File: config.mk
export PLATFORM = ihp-sg13g2
export DESIGN_NAME = udl_cnt_nch
export DESIGN_NICKNAME = d
export VERILOG_FILES = /design/src/rtl/udl_cnt_defs.sv /design/src/rtl/udl_cnt_ch.sv /design/src/rtl/udl_cnt_vote.sv /design/src/rtl/udl_cnt_nch.sv
export SDC_FILE = /design/constraint.sdc
export NUM_CORES = 1
export LEC_CHECK = 0
export BUFFER_PORTS_ARGS = -buffer_cell sg13g2_buf_2
export CORE_AREA = 30 30 93 96
export CTS_CLUSTER_SIZE = 7
export DETAILED_ROUTE_END_ITERATION = 6
export DIE_AREA = 0 0 123 126
export MAX_ROUTING_LAYER = Metal4
export PLACE_DENSITY_LB_ADDON = 0.12
export SKIP_CTS_REPAIR_TIMING = 1
export SLEW_MARGIN = 0
export SYNTH_ARGS = -nofsm -noshare
export SYNTH_HDL_FRONTEND = slang
export SYNTH_HIERARCHICAL = 1
export SYNTH_SLANG_ARGS = --single-unit
File: constraint.sdc
create_clock -name CLK -period 1.2 [get_ports CLK]
set_input_delay 0 -clock CLK [delete_from_list [all_inputs] [get_ports CLK]]
set_output_delay 0 -clock CLK [all_outputs]
set_load 0.05 [all_outputs]
File: src/rtl/udl_cnt_defs.sv
// Shared definitions for the udl_cnt counter family.
//   UDL_WRAP / UDL_SAT : limit-handling mode constants for the SAT parameter
//   UDL_CH_SLICE(k, w) : part-select of channel k in a flat k*w bus
`ifndef UDL_CNT_DEFS_SV
`define UDL_CNT_DEFS_SV
`define UDL_CH_SLICE(k, w) [(k)*(w) +: (w)]
`endif

package udl_cnt_defs;

  localparam int unsigned UDL_WRAP = 0;
  localparam int unsigned UDL_SAT  = 1;

endpackage

File: src/rtl/udl_cnt_ch.sv
// One channel of the up/down/load counter bank: step arithmetic, wrap or
// saturate at 0/MAXV, registered terminal-count pulse, optional TMR storage.
//   clk, rst_n   : clock, async active-low reset
//   ce, l, up    : count enable, synchronous load, direction (1 = up)
//   d            : load value (clamped to MAXV)
//   step         : count magnitude (clamped to MAXV)
//   q            : current count (voted when TMR=1)
//   tc           : terminal-count pulse, high while q shows a wrapped/saturated value
//   mismatch_c   : a TMR copy currently disagrees with the vote (0 when TMR=0)
module udl_cnt_ch
  import udl_cnt_defs::*;
#(
  parameter int unsigned WIDTH = 4,
  parameter int unsigned MAXV  = (2**WIDTH) - 1,
  parameter int unsigned SAT   = UDL_WRAP,
  parameter int unsigned TMR   = 0
) (
  input  logic             clk,
  input  logic             rst_n,
  input  logic             ce,
  input  logic             l,
  input  logic             up,
  input  logic [WIDTH-1:0] d,
  input  logic [WIDTH-1:0] step,
  output logic [WIDTH-1:0] q,
  output logic             tc,
  output logic             mismatch_c
);

  // One extra bit so cnt+step and cnt+(MAXV+1) never overflow.
  localparam int unsigned W1 = WIDTH + 1;
  localparam logic [W1-1:0] MAXV_X  = W1'(MAXV);
  localparam logic [W1-1:0] MODULUS = W1'(MAXV + 1);

  (* syn_keep = 1 *) logic [WIDTH-1:0] cnt_v;

  logic [WIDTH-1:0] nxt;
  logic             tc_nxt;
  logic [W1-1:0]    cnt_x;
  logic [W1-1:0]    d_x;
  logic [W1-1:0]    step_e;
  logic [W1-1:0]    sum;
  logic             tc_r;

  // Next-count and terminal-count decode, always from the voted value.
  always_comb begin
    nxt    = cnt_v;
    tc_nxt = 1'b0;
    cnt_x  = {1'b0, cnt_v};
    d_x    = {1'b0, d};
    step_e = ({1'b0, step} > MAXV_X) ? MAXV_X : {1'b0, step};
    sum    = cnt_x + step_e;
    if (l) begin
      nxt = (d_x > MAXV_X) ? WIDTH'(MAXV_X) : d;
    end else if (ce) begin
      if (up) begin
        if (sum > MAXV_X) begin
          tc_nxt = 1'b1;
          nxt    = (SAT == UDL_SAT) ? WIDTH'(MAXV_X) : WIDTH'(sum - MODULUS);
        end else begin
          nxt = WIDTH'(sum);
        end
      end else if (cnt_x >= step_e) begin
        nxt = WIDTH'(cnt_x - step_e);
      end else begin
        tc_nxt = 1'b1;
        nxt    = (SAT == UDL_SAT) ? '0 : WIDTH'(cnt_x + MODULUS - step_e);
      end
    end
  end

  // Terminal-count pulse register.
  always_ff @(posedge clk or negedge rst_n) begin
    if (!rst_n) begin
      tc_r <= 1'b0;
    end else begin
      tc_r <= tc_nxt;
    end
  end

  generate
    if (TMR != 0) begin : g_tmr
      (* syn_preserve = 1 *) logic [WIDTH-1:0] cnt0_r;
      (* syn_preserve = 1 *) logic [WIDTH-1:0] cnt1_r;
      (* syn_preserve = 1 *) logic [WIDTH-1:0] cnt2_r;

      // All copies written every cycle, so a single upset is scrubbed in one edge.
      always_ff @(posedge clk or negedge rst_n) begin
        if (!rst_n) begin
          cnt0_r <= '0;
          cnt1_r <= '0;
          cnt2_r <= '0;
        end else begin
          cnt0_r <= nxt;
          cnt1_r <= nxt;
          cnt2_r <= nxt;
        end
      end

      udl_cnt_vote #(
        .WIDTH (WIDTH)
      ) u_vote (
        .a   (cnt0_r),
        .b   (cnt1_r),
        .c   (cnt2_r),
        .y_c (cnt_v)
      );

      assign mismatch_c = (|(cnt0_r ^ cnt_v)) | (|(cnt1_r ^ cnt_v)) | (|(cnt2_r ^ cnt_v));
    end else begin : g_single
      logic [WIDTH-1:0] cnt_r;

      always_ff @(posedge clk or negedge rst_n) begin
        if (!rst_n) begin
          cnt_r <= '0;
        end else begin
          cnt_r <= nxt;
        end
      end

      assign cnt_v      = cnt_r;
      assign mismatch_c = 1'b0;
    end
  endgenerate

  assign q  = cnt_v;
  assign tc = tc_r;

endmodule

File: src/rtl/udl_cnt_vote.sv
// Bitwise 2-of-3 majority voter used by the TMR counter registers.
//   a, b, c : the three register copies
//   y_c     : combinational voted value
module udl_cnt_vote #(
  parameter int unsigned WIDTH = 4
) (
  input  logic [WIDTH-1:0] a,
  input  logic [WIDTH-1:0] b,
  input  logic [WIDTH-1:0] c,
  output logic [WIDTH-1:0] y_c
);

  assign y_c = (a & b) | (a & c) | (b & c);

endmodule

File: src/rtl/udl_cnt_nch.sv
// N-channel up/down/load counter bank with programmable step, wrap/saturate
// limit handling, terminal-count pulses, optional TMR and a sticky SEU flag.
//   CLK, RST_N : clock, async active-low reset
//   CE, L, UP  : per-channel enable, load, direction
//   D          : per-channel load values, channel k at [k*Width +: Width]
//   STEP       : shared step magnitude
//   CLR_ERR    : clears SEU_ERR (a simultaneous new mismatch wins)
//   Q          : per-channel counts, channel k at [k*Width +: Width]
//   TC         : per-channel terminal-count pulses
//   SEU_ERR    : sticky TMR disagreement flag (0 when TMR=0)
module udl_cnt_nch
  import udl_cnt_defs::*;
#(
  parameter int unsigned Width = 4,
  parameter int unsigned NCH   = 1,
  parameter int unsigned MAXV  = (2**Width) - 1,
  parameter int unsigned SAT   = UDL_WRAP,
  parameter int unsigned TMR   = 0
) (
  input  logic                 CLK,
  input  logic                 RST_N,
  input  logic [NCH-1:0]       CE,
  input  logic [NCH-1:0]       L,
  input  logic [NCH-1:0]       UP,
  input  logic [NCH*Width-1:0] D,
  input  logic [Width-1:0]     STEP,
  input  logic                 CLR_ERR,
  output logic [NCH*Width-1:0] Q,
  output logic [NCH-1:0]       TC,
  output logic                 SEU_ERR
);

  logic [NCH-1:0] mism_c;

  generate
    for (genvar k = 0; k < NCH; k++) begin : g_ch
      udl_cnt_ch #(
        .WIDTH (Width),
        .MAXV  (MAXV),
        .SAT   (SAT),
        .TMR   (TMR)
      ) u_ch (
        .clk        (CLK),
        .rst_n      (RST_N),
        .ce         (CE[k]),
        .l          (L[k]),
        .up         (UP[k]),
        .d          (D `UDL_CH_SLICE(k, Width)),
        .step       (STEP),
        .q          (Q `UDL_CH_SLICE(k, Width)),
        .tc         (TC[k]),
        .mismatch_c (mism_c[k])
      );
    end

    if (TMR != 0) begin : g_seu
      logic seu_err_r;

      // Sticky error flag; a new mismatch takes priority over the clear.
      always_ff @(posedge CLK or negedge RST_N) begin
        if (!RST_N) begin
          seu_err_r <= 1'b0;
        end else if (|mism_c) begin
          seu_err_r <= 1'b1;
        end else if (CLR_ERR) begin
          seu_err_r <= 1'b0;
        end
      end

      assign SEU_ERR = seu_err_r;
    end else begin : g_no_seu
      logic unused_err;
      assign unused_err = CLR_ERR | (|mism_c);
      assign SEU_ERR    = 1'b0;
    end
  endgenerate

endmodule

Word-level counts from Yosys, hierarchy flattened --
Index checks and enable logic that the tools add are counted.
Word-level totals: register bits 5, bits of input ports 14, word-level logic and storage cells 20
Operators by class: add/sub/neg operators 5, magnitude comparators 2, mux-type cells 10, reduce and logical (&&, ||, !) cells 1
Operator list (count):
- 4-bit 2-to-1 mux | 5
- 4-bit subtractor | 2
- 4-bit by 4-bit adder with 5-bit output | 1
- 5-bit by 4-bit > comparator with 1-bit output, second input constant | 1
- 1-bit 2-to-1 mux | 5
- 4-bit by 1-bit adder with 4-bit output, second input constant | 1
- 4-bit greater-or-equal comparator | 1
- 4-bit by 1-bit subtractor with 4-bit output, second input constant | 1
- 2-bit nonzero test | 1

Longest topological paths before layout --
Gate-level depths: netlist of the first run.
depth after elaboration 6, gate-level depth with buffers 6

Hierarchy --
The synthesis of the first run kept the hierarchy.
By module, submodules not included:
- udl_cnt_ch | times used 1, cells each 73, area each 939.7 um^2, sequential area each 244.9 um^2
- udl_cnt_nch | times used 1, cells each 2, area each 14.5 um^2, sequential area each 0.0 um^2

Worst setup path before layout of the first run --
No wires, ideal clock.
kind register to register, start point register g_ch[0].u_ch.g_single.cnt_r[1], end point register g_ch[0].u_ch.g_single.cnt_r[3], data arrival time 1.041 ns, required time 1.076 ns, slack 0.035 ns, cell stages (with the launch flop) 7, clock period less this slack 1.165 ns, cell sequence dfrbpq_1 buf_16 a22oi_1 nor3_2 or3_1 a22oi_1 or4_1
On the way: longest elaborated chain between the ends 6
Ends and longest elaborated chain:
- start, declared | RTL line udl_cnt_ch.sv:111 | logic [WIDTH-1:0] cnt_r;
- start signal, assigned | RTL line udl_cnt_ch.sv:117 | cnt_r <= nxt;
- 4-bit by 1-bit adder with 4-bit output / 4-bit by 4-bit adder with 5-bit output (equally long branches) | RTL line udl_cnt_ch.sv:67, udl_cnt_ch.sv:52
- 4-bit subtractor (tied with other cells) | RTL line udl_cnt_ch.sv:67 | nxt = (SAT == UDL_SAT) ? '0 : WIDTH'(cnt_x + MODULUS - step_e);
- 4-bit 2-to-1 mux (on tied branches) | RTL line udl_cnt_ch.sv:63, udl_cnt_ch.sv:57
- 4-bit 2-to-1 mux * | RTL line udl_cnt_ch.sv:56 | if (up) begin
- 4-bit 2-to-1 mux * | RTL line udl_cnt_ch.sv:55 | end else if (ce) begin
- 4-bit 2-to-1 mux * | RTL line udl_cnt_ch.sv:53 | if (l) begin
Every way passes the cells marked *; elsewhere a longest branch is shown, timed or not. The select of a mux whose other input is x is not followed. A chain may end at the register's enable or synchronous reset.

Worst setup path after layout of the first run --
Same ends and word-level chain as after synthesis.

==> results of run 1 <==
## worst min-delay path, delay by kind of cell
kind	cells	cell delay (ns)
AND/OR/NAND/NOR	1	0.03
buffers and inverters	1	0.06
AO/OA/AOI/OAI	1	0.04
## worst max path at each step
stage,end,slack [ns],cells past startpoint
after floorplan,g_ch[0].u_ch/q[3],0.04,6
after global placement,g_ch[0].u_ch/q[3],0.14,5
after detailed placement,g_ch[0].u_ch/q[3],0.12,5
after CTS,g_ch[0].u_ch/q[3],0.11,5
after global routing,g_ch[0].u_ch/q[3],0.03,5
final,g_ch[0].u_ch/q[3],0.13,5
## per-stage QoR
stage	std cells	utilization [%]	cell area (sq um)	power (uW)	worst slack (ns)
floorplan	73	-	940	452	0.0351
global placement	90	26.3	1060	502	0.136
detailed placement	90	26.3	1060	503	0.116
CTS	94	27.1	1090	594	0.109
global route	94	27.1	1090	627	0.0339
finish	94	27.1	1090	587	0.125
## report_power, final
group	internal (uW)	switching [uW]	total [uW]
Combinational	85.7	130	216
Clock	51.4	40.0	91.6
Sequential	255	25.2	280
## final cells by class
type	instances	area, sq um	area share, %
multi-input cells	56	584	53.7
flip-flops and latches	5	245	22.5
repair buffers	19	169	15.5
inverters	9	50.8	4.67
clock buffers	3	27.2	2.50
tie cells	1	7.26	0.667
clock inverters	1	5.44	0.500
## state kept, by name, summed over array words and instances, names as in the netlist
register / count
g_ch.u_ch/q: 4
g_ch.u_ch/tc: 1
## metal layers
layer	up-vias	global-route usage [%]
Metal1	300	-
Metal2	215	5.35
Metal3	0	3.42
Metal4	0	0
Metal5	-	-
==> results.cfg, run 1 <==
[detailed_routing]
first_iter_violations = 24
wl_metal2_um = 1340
drc = 0
post_drt_via_cell_ratio = 5.48
wl_metal4_um = 0
maxUsedRoutingLayer = Metal3
wl_metal3_um = 943
routed_wl_um = 2290
routedWlPerCell_um = 24.3
ant_nets = 0
route.vias.total = 515
dr.pass1.iters = 2

[worst_setup_path]
cp_cell_sequence = a22oi_1 -> nor3_2 -> or3_1 -> a22oi_1 -> or4_1
crit-reg2reg-launch = g_ch[0].u_ch/q[1]
end_kind = register
cp.required_ns = 1.22
path_buf_inv = 0
critPathKind = reg -> reg
reg2regPathDepth = 5
crit_family = simple AND/OR/NAND/NOR gates
slowest_stage = dfrbpq_1
crit_path_max_fanout = 8
r2r-end = g_ch[0].u_ch/q[3]
max_stage_delay_ns = 0.28
start_kind = register
reg2reg_slack_ns = 0.13
crit_path_start = g_ch[0].u_ch/q[1]
arrival_ns = 1.09
path_common_cell = a22oi_1

[hold_path]
whs_path_depth = 3
min_from = D[0]
hold_end = g_ch[0].u_ch/q[0]
hp-class = in -> reg

[timing]
slew_viol_final = 0
slew_headroom_pct = 92.8
worstMarginPinSlew_ns = 0.181
period_needed_ns = 1.07
rsz0062_at_grt = false
max_freq_mhz = 931
finalSetupTns_ns = 0
timing.hold.ws_ns = 0.0219
fin_crit_sh_pct = 89.5
setup_viol = 0
fin_skew_ns = 0.00301
drv_fanout = 0
hold_viol_final = 0

[global_route]
grt_first_pass_wirelength_um = 3610
grt_max_degree = 9
overflow = 0
antenna_found_initial = 0
grt_pass1_vias = 591
grt_usage_pct = 2.97

[clock_network]
cts_sinks = 5
cts_tree = built
clk_pin_slew_ns = 0.04
clockBufferDepth = 2
cts_buffers = 3
h-tree-depth = 1
cts_root_buf = buf_2
clk_latency_ns = 0.14

[final_layout]
most-common-layout-cells = buf_2, inv_1, o21ai_1
drive_gt1_share_pct = 24.5
fillers = 296
num_antenna_cells = 0
nets = 109
final_common_cell = buf_2
syn2layout_area_growth_pct = 15.8

[die]
io_pins = 20
rows = 17
die_w_um = 123
die_area_sq_um = 15500
start_util_pct = 23.4
tapCellCount = 0
coreArea_sq_um = 4010
die_h_um = 126

[yosys]
synth.avg_cell_area_sq_um = 12.9
syn_area_sq_um = 940
yosysWarnings = 4
syn_inst = 73
syn_nets = 87

[placed_design]
port_buffers = 17
gp_congestion = 0.599
dp_hpwl_um = 1970

[power]
powerDensity_nw_per_um2 = 540
vdd_drop_max_mv = 1.33
p_leak_uw = 0.183

[run]
max-cap-violations = 0

[status]
status = finished clean
Note: power is estimated with default switching activity, not from simulation.
==> run 2: changes to the inputs <==
--- a/config.mk
+++ b/config.mk
@@ -12,6 +12,7 @@
 export DIE_AREA = 0 0 123 126
 export MAX_ROUTING_LAYER = Metal4
 export PLACE_DENSITY_LB_ADDON = 0.12
+export RECOVER_POWER = 100
 export SKIP_CTS_REPAIR_TIMING = 1
 export SLEW_MARGIN = 0
 export SYNTH_ARGS = -nofsm -noshare
==> run 2 against run 1 <==
Effect of this change:
- power down 1.1%
- clock skew about the same
- die area unchanged
- flip-flop and latch count unchanged
- highest routed layer unchanged
==> results.cfg, run 2 (synthesis results as in run 1) <==
[status]
status = finished clean

[global_route]
grtUsagemetal4_pct = 0
busiest_layer = Metal2
grt_first_pass_wirelength_um = 3610
grtUsagemetal2_pct = 5.35
overflow = 0
grt_max_degree = 9
antenna_found_initial = 0
grt_usage_pct = 2.97
metal3_usage_pct = 3.42
grt_pass1_vias = 591

[timing]
drv_fanout = 0
slew_headroom_pct = 90.9
rsz0062_at_grt = false
period_needed_ns = 1.07
finalSetupTns_ns = 0
hold_viol_final = 0
max_freq_mhz = 930
fin_skew_ns = 0.00291
slew_viol_final = 0
worstMarginPinSlew_ns = 0.229
setup_viol = 0
fin_crit_sh_pct = 89.6

[final_layout]
multi_input_area_sq_um = 584
nets = 109
largest_reg_flops = 4
drive_gt1_share_pct = 18.1
final_common_cell = buf_2
most-common-layout-cells = buf_2, inv_1, o21ai_1, buf_1
fillers = 296
num_antenna_cells = 0
register_area_sq_um = 245
design_area_sq_um = 1080
syn2layout_area_growth_pct = 14.7

[power]
powerDensity_nw_per_um2 = 539
p_leak_uw = 0.183
vdd_drop_max_mv = 1.27
power_uw = 581

[placed_design]
gp_congestion = 0.599
dpl_cell_area_sq_um = 1060
port_buffers = 17
dp_hpwl_um = 1970

[die]
coreArea_sq_um = 4010
tapCellCount = 0
start_util_pct = 23.4
die_area_sq_um = 15500
io_pins = 20
die_h_um = 126
die_w_um = 123
rows = 17

[clock_network]
clockBufferDepth = 2
h-tree-depth = 1
clk_latency_ns = 0.14
cts_root_buf = buf_2
cts_tree = built
cts_buffers = 3
cts_sinks = 5
clk_pin_slew_ns = 0.04

[worst_setup_path]
arrival_ns = 1.09
start_kind = register
crit_path_max_fanout = 8
end_kind = register
critPathKind = reg -> reg
cp.required_ns = 1.22

[detailed_routing]
route.vias.total = 521
routed_wl_um = 2290
drc = 0
dr.pass1.iters = 3
first_iter_violations = 22
ant_nets = 0
routedWlPerCell_um = 24.3
post_drt_via_cell_ratio = 5.54

[hold_path]
hp-class = in -> reg

[run]
max-cap-violations = 0
[run 2: changes by cell type in the layout (fill, tap and decap cells not counted)]
cell | before | now
buf_2 | 20 | 14
buf_1 | 2 | 8
[run 2: worst max-delay path, cell delays in order, from the launching register on]
cell	delay, ns
dfrbpq_1	0.28
a22oi_1	0.13
nor3_2	0.11
or3_1	0.13
a22oi_1	0.08
or4_1	0.22
[run 2: worst paths after layout]
| path | from | end | slack, ns | depth (start not counted) |
|---|---|---|---|---|
| worst min-delay path | D[0] | g_ch[0].u_ch/q[0] | 0.02 | 3 |
| max in group asynchronous | RST_N | g_ch[0].u_ch/q[3] | 1.06 | 1 |
| worst min register to register | g_ch[0].u_ch/q[3] | g_ch[0].u_ch/tc | 0.38 | 2 |
| worst max register to register | g_ch[0].u_ch/q[1] | g_ch[0].u_ch/q[3] | 0.13 | 5 |
| worst max-delay path | g_ch[0].u_ch/q[1] | g_ch[0].u_ch/q[3] | 0.13 | 5 |
| min in group asynchronous | RST_N | g_ch[0].u_ch/q[0] | 0.12 | 1 |
[run 2: metal layers]
layer	vias up	routed length, um
Metal5	-	0
Metal2	221	1340
Metal3	0	951
Metal4	0	0
Metal1	300	-
[run 2: cell type report]
type                       instances  area share (%)
clock inverter                     1           0.505
inverter                           9            4.71
tie                                1           0.673
multi-input combinational         56            54.2
clock buffer                       3            2.53
timing repair buffer              19            14.6
sequential                         5            22.7
[run 2: per-stage QoR]
stage	instances	utilization, %	hold WS [ns]	worst slack [ns]
floorplan	73	-	0.0809	0.0351
global placement	90	26.3	0.173	0.136
detailed placement	90	26.3	0.170	0.116
CTS	94	27.1	0.0200	0.109
global route	94	26.9	0.0296	0.0339
finish	94	26.9	0.0219	0.125
[run 2: power breakdown]
part	switching [uW]	internal, uW
Sequential	24.9	255
Clock	40.0	51.4
Combinational	130	79.9
Total	195	386
==> run 3: changes to the inputs <==
==> constraint.sdc (replaced) <==
create_clock -name CLK -period 0.9 [get_ports CLK]
set_input_delay 0 -clock CLK [delete_from_list [all_inputs] [get_ports CLK]]
set_output_delay 0 -clock CLK [all_outputs]
set_load 0.05 [all_outputs]
==> run 3 against run 2 <==
Effect of this change:
- the run now ends with setup timing unresolved
- via count grew 7.7%
- design area up 9.3%
- highest routed layer unchanged
- wire length grew 1.6%
- power up 40%
- critical endpoint unchanged
- first-iteration DRC count up 120%
- combinational power is 52% higher
- maximum frequency grew 7.8%
- cell count grew 12%
- register-to-register slack worse by 0.22 ns
==> results.cfg, run 3 (synthesis results as in run 1) <==
[status]
status = finished, violations left
violations = setup timing

[clock_network]
clk_pin_slew_ns = 0.04
clk_latency_ns = 0.14
cts_root_buf = buf_2
cts_sinks = 5
cts_buffers = 3
clockBufferDepth = 2
h-tree-depth = 1
cts_tree = built

[placed_design]
placedCellCount = 100
dp_hpwl_um = 1990
dpl_cell_area_sq_um = 1130
port_buffers = 17
gp_congestion = 0.599

[final_layout]
num_antenna_cells = 0
utilization_pct = 29.4
syn2layout_area_growth_pct = 25.3
final_common_cell = buf_2
largest_reg_flops = 4
register_area_sq_um = 250
fillers = 297
instances_no_fill = 105
nets = 120
multi_input_area_sq_um = 591
drive_gt1_share_pct = 23.8
design_area_sq_um = 1180
most-common-layout-cells = buf_2, buf_1, inv_1

[power]
powerDensity_nw_per_um2 = 692
vdd_drop_max_mv = 2.56
p_comb_share_pct = 39.3
power_uw = 815
p_int_uw = 545
swShare_pct = 33.1
pwr-share-clk_pct = 15.0
seq_power_share_pct = 45.7
p_switching_uw = 270
p_leak_uw = 0.178

[worst_setup_path]
path_common_cell = o21ai_1
critPathKind = reg -> reg
cp.required_ns = 0.92
arrival_ns = 1.02
max_stage_delay_ns = 0.22
end_kind = register
path_buf_inv = 2
slowest_stage = dfrbpq_2
crit_family = simple AND/OR/NAND/NOR gates
start_kind = register
crit_path_max_fanout = 7
cp_cell_sequence = buf_1 -> inv_2 -> o21ai_1 -> o21ai_1 -> and3_1 -> or4_1

[timing]
period_needed_ns = 0.997
setup_viol = 4
fin_skew_ns = 0.00132
worstMarginPinSlew_ns = 0.228
layout_setup_ws_ns = -0.0971
slew_viol_final = 0
slew_headroom_pct = 90.9
hold_viol_final = 0
fin_crit_sh_pct = 111
rsz0062_at_grt = true
max_freq_mhz = 1000
drv_fanout = 0

[die]
die_h_um = 126
rows = 17
die_area_sq_um = 15500
coreArea_sq_um = 4010
io_pins = 20
die_w_um = 123
start_util_pct = 23.4
tapCellCount = 0

[global_route]
grtUsagemetal2_pct = 5.50
overflow = 0
grtUsagemetal4_pct = 0
grt_first_pass_wirelength_um = 3620
metal3_usage_pct = 3.22
grt_pass1_vias = 601
antenna_found_initial = 0
grt_usage_pct = 2.94
grt_max_degree = 9
busiest_layer = Metal2

[detailed_routing]
post_drt_via_cell_ratio = 5.34
routed_wl_um = 2320
dr.pass1.iters = 3
drc = 0
route.vias.total = 561
ant_nets = 0
routedWlPerCell_um = 22.1
first_iter_violations = 49

[run]
max-cap-violations = 0

[hold_path]
hp-class = in -> reg
run 3: worst min-delay path: stages:
cell	delay (ns)
buf_2	0.06
nand2_1	0.04
o21ai_1	0.04
run 3: cell type report:
cell class,instances,share of cell area [%]
clock buffer,3,2.31
timing repair buffer,30,20.8
inverter,9,4.31
sequential,5,21.3
tie,1,0.616
multi-input combinational,56,50.2
clock inverter,1,0.462
run 3: final timing paths:
kind | slack [ns] | endpoint | from | cells past startpoint
setup / recovery | -0.1 | g_ch[0].u_ch/q[3] | g_ch[0].u_ch/q[1] | 6
hold / removal | 0.03 | g_ch[0].u_ch/q[0] | D[0] | 3
setup reg to reg | -0.1 | g_ch[0].u_ch/q[3] | g_ch[0].u_ch/q[1] | 6
hold reg to reg | 0.38 | g_ch[0].u_ch/tc | g_ch[0].u_ch/q[3] | 2
max in group asynchronous | 0.75 | g_ch[0].u_ch/tc | RST_N | 1
min in group asynchronous | 0.12 | g_ch[0].u_ch/q[1] | RST_N | 1
run 3: through the flow:
stage / setup WS, ns / TNS (ns) / hold slack [ns]
3_3_place_gp: -0.0443 / -0.140 / 0.170
3_5_place_dp: -0.0545 / -0.138 / 0.176
4_1_cts: -0.0692 / -0.182 / 0.0232
2_1_floorplan: -0.134 / -0.296 / 0.0810
6_report: -0.0971 / -0.219 / 0.0252
5_1_grt: -0.178 / -0.542 / 0.0318
run 3: power by group through the flow:
stage	logic, uW	clock network (uW)	registers (uW)
floorplan	179	0	429
global placement	318	0	379
detailed placement	317	0	378
CTS	318	125	376
global route	351	132	379
finish	320	122	373
run 3: per-layer routing:
layer,vias to the layer above,wire (um)
Metal1,320,-
Metal2,241,1390
Metal3,0,933
Metal4,0,0
Metal5,-,0
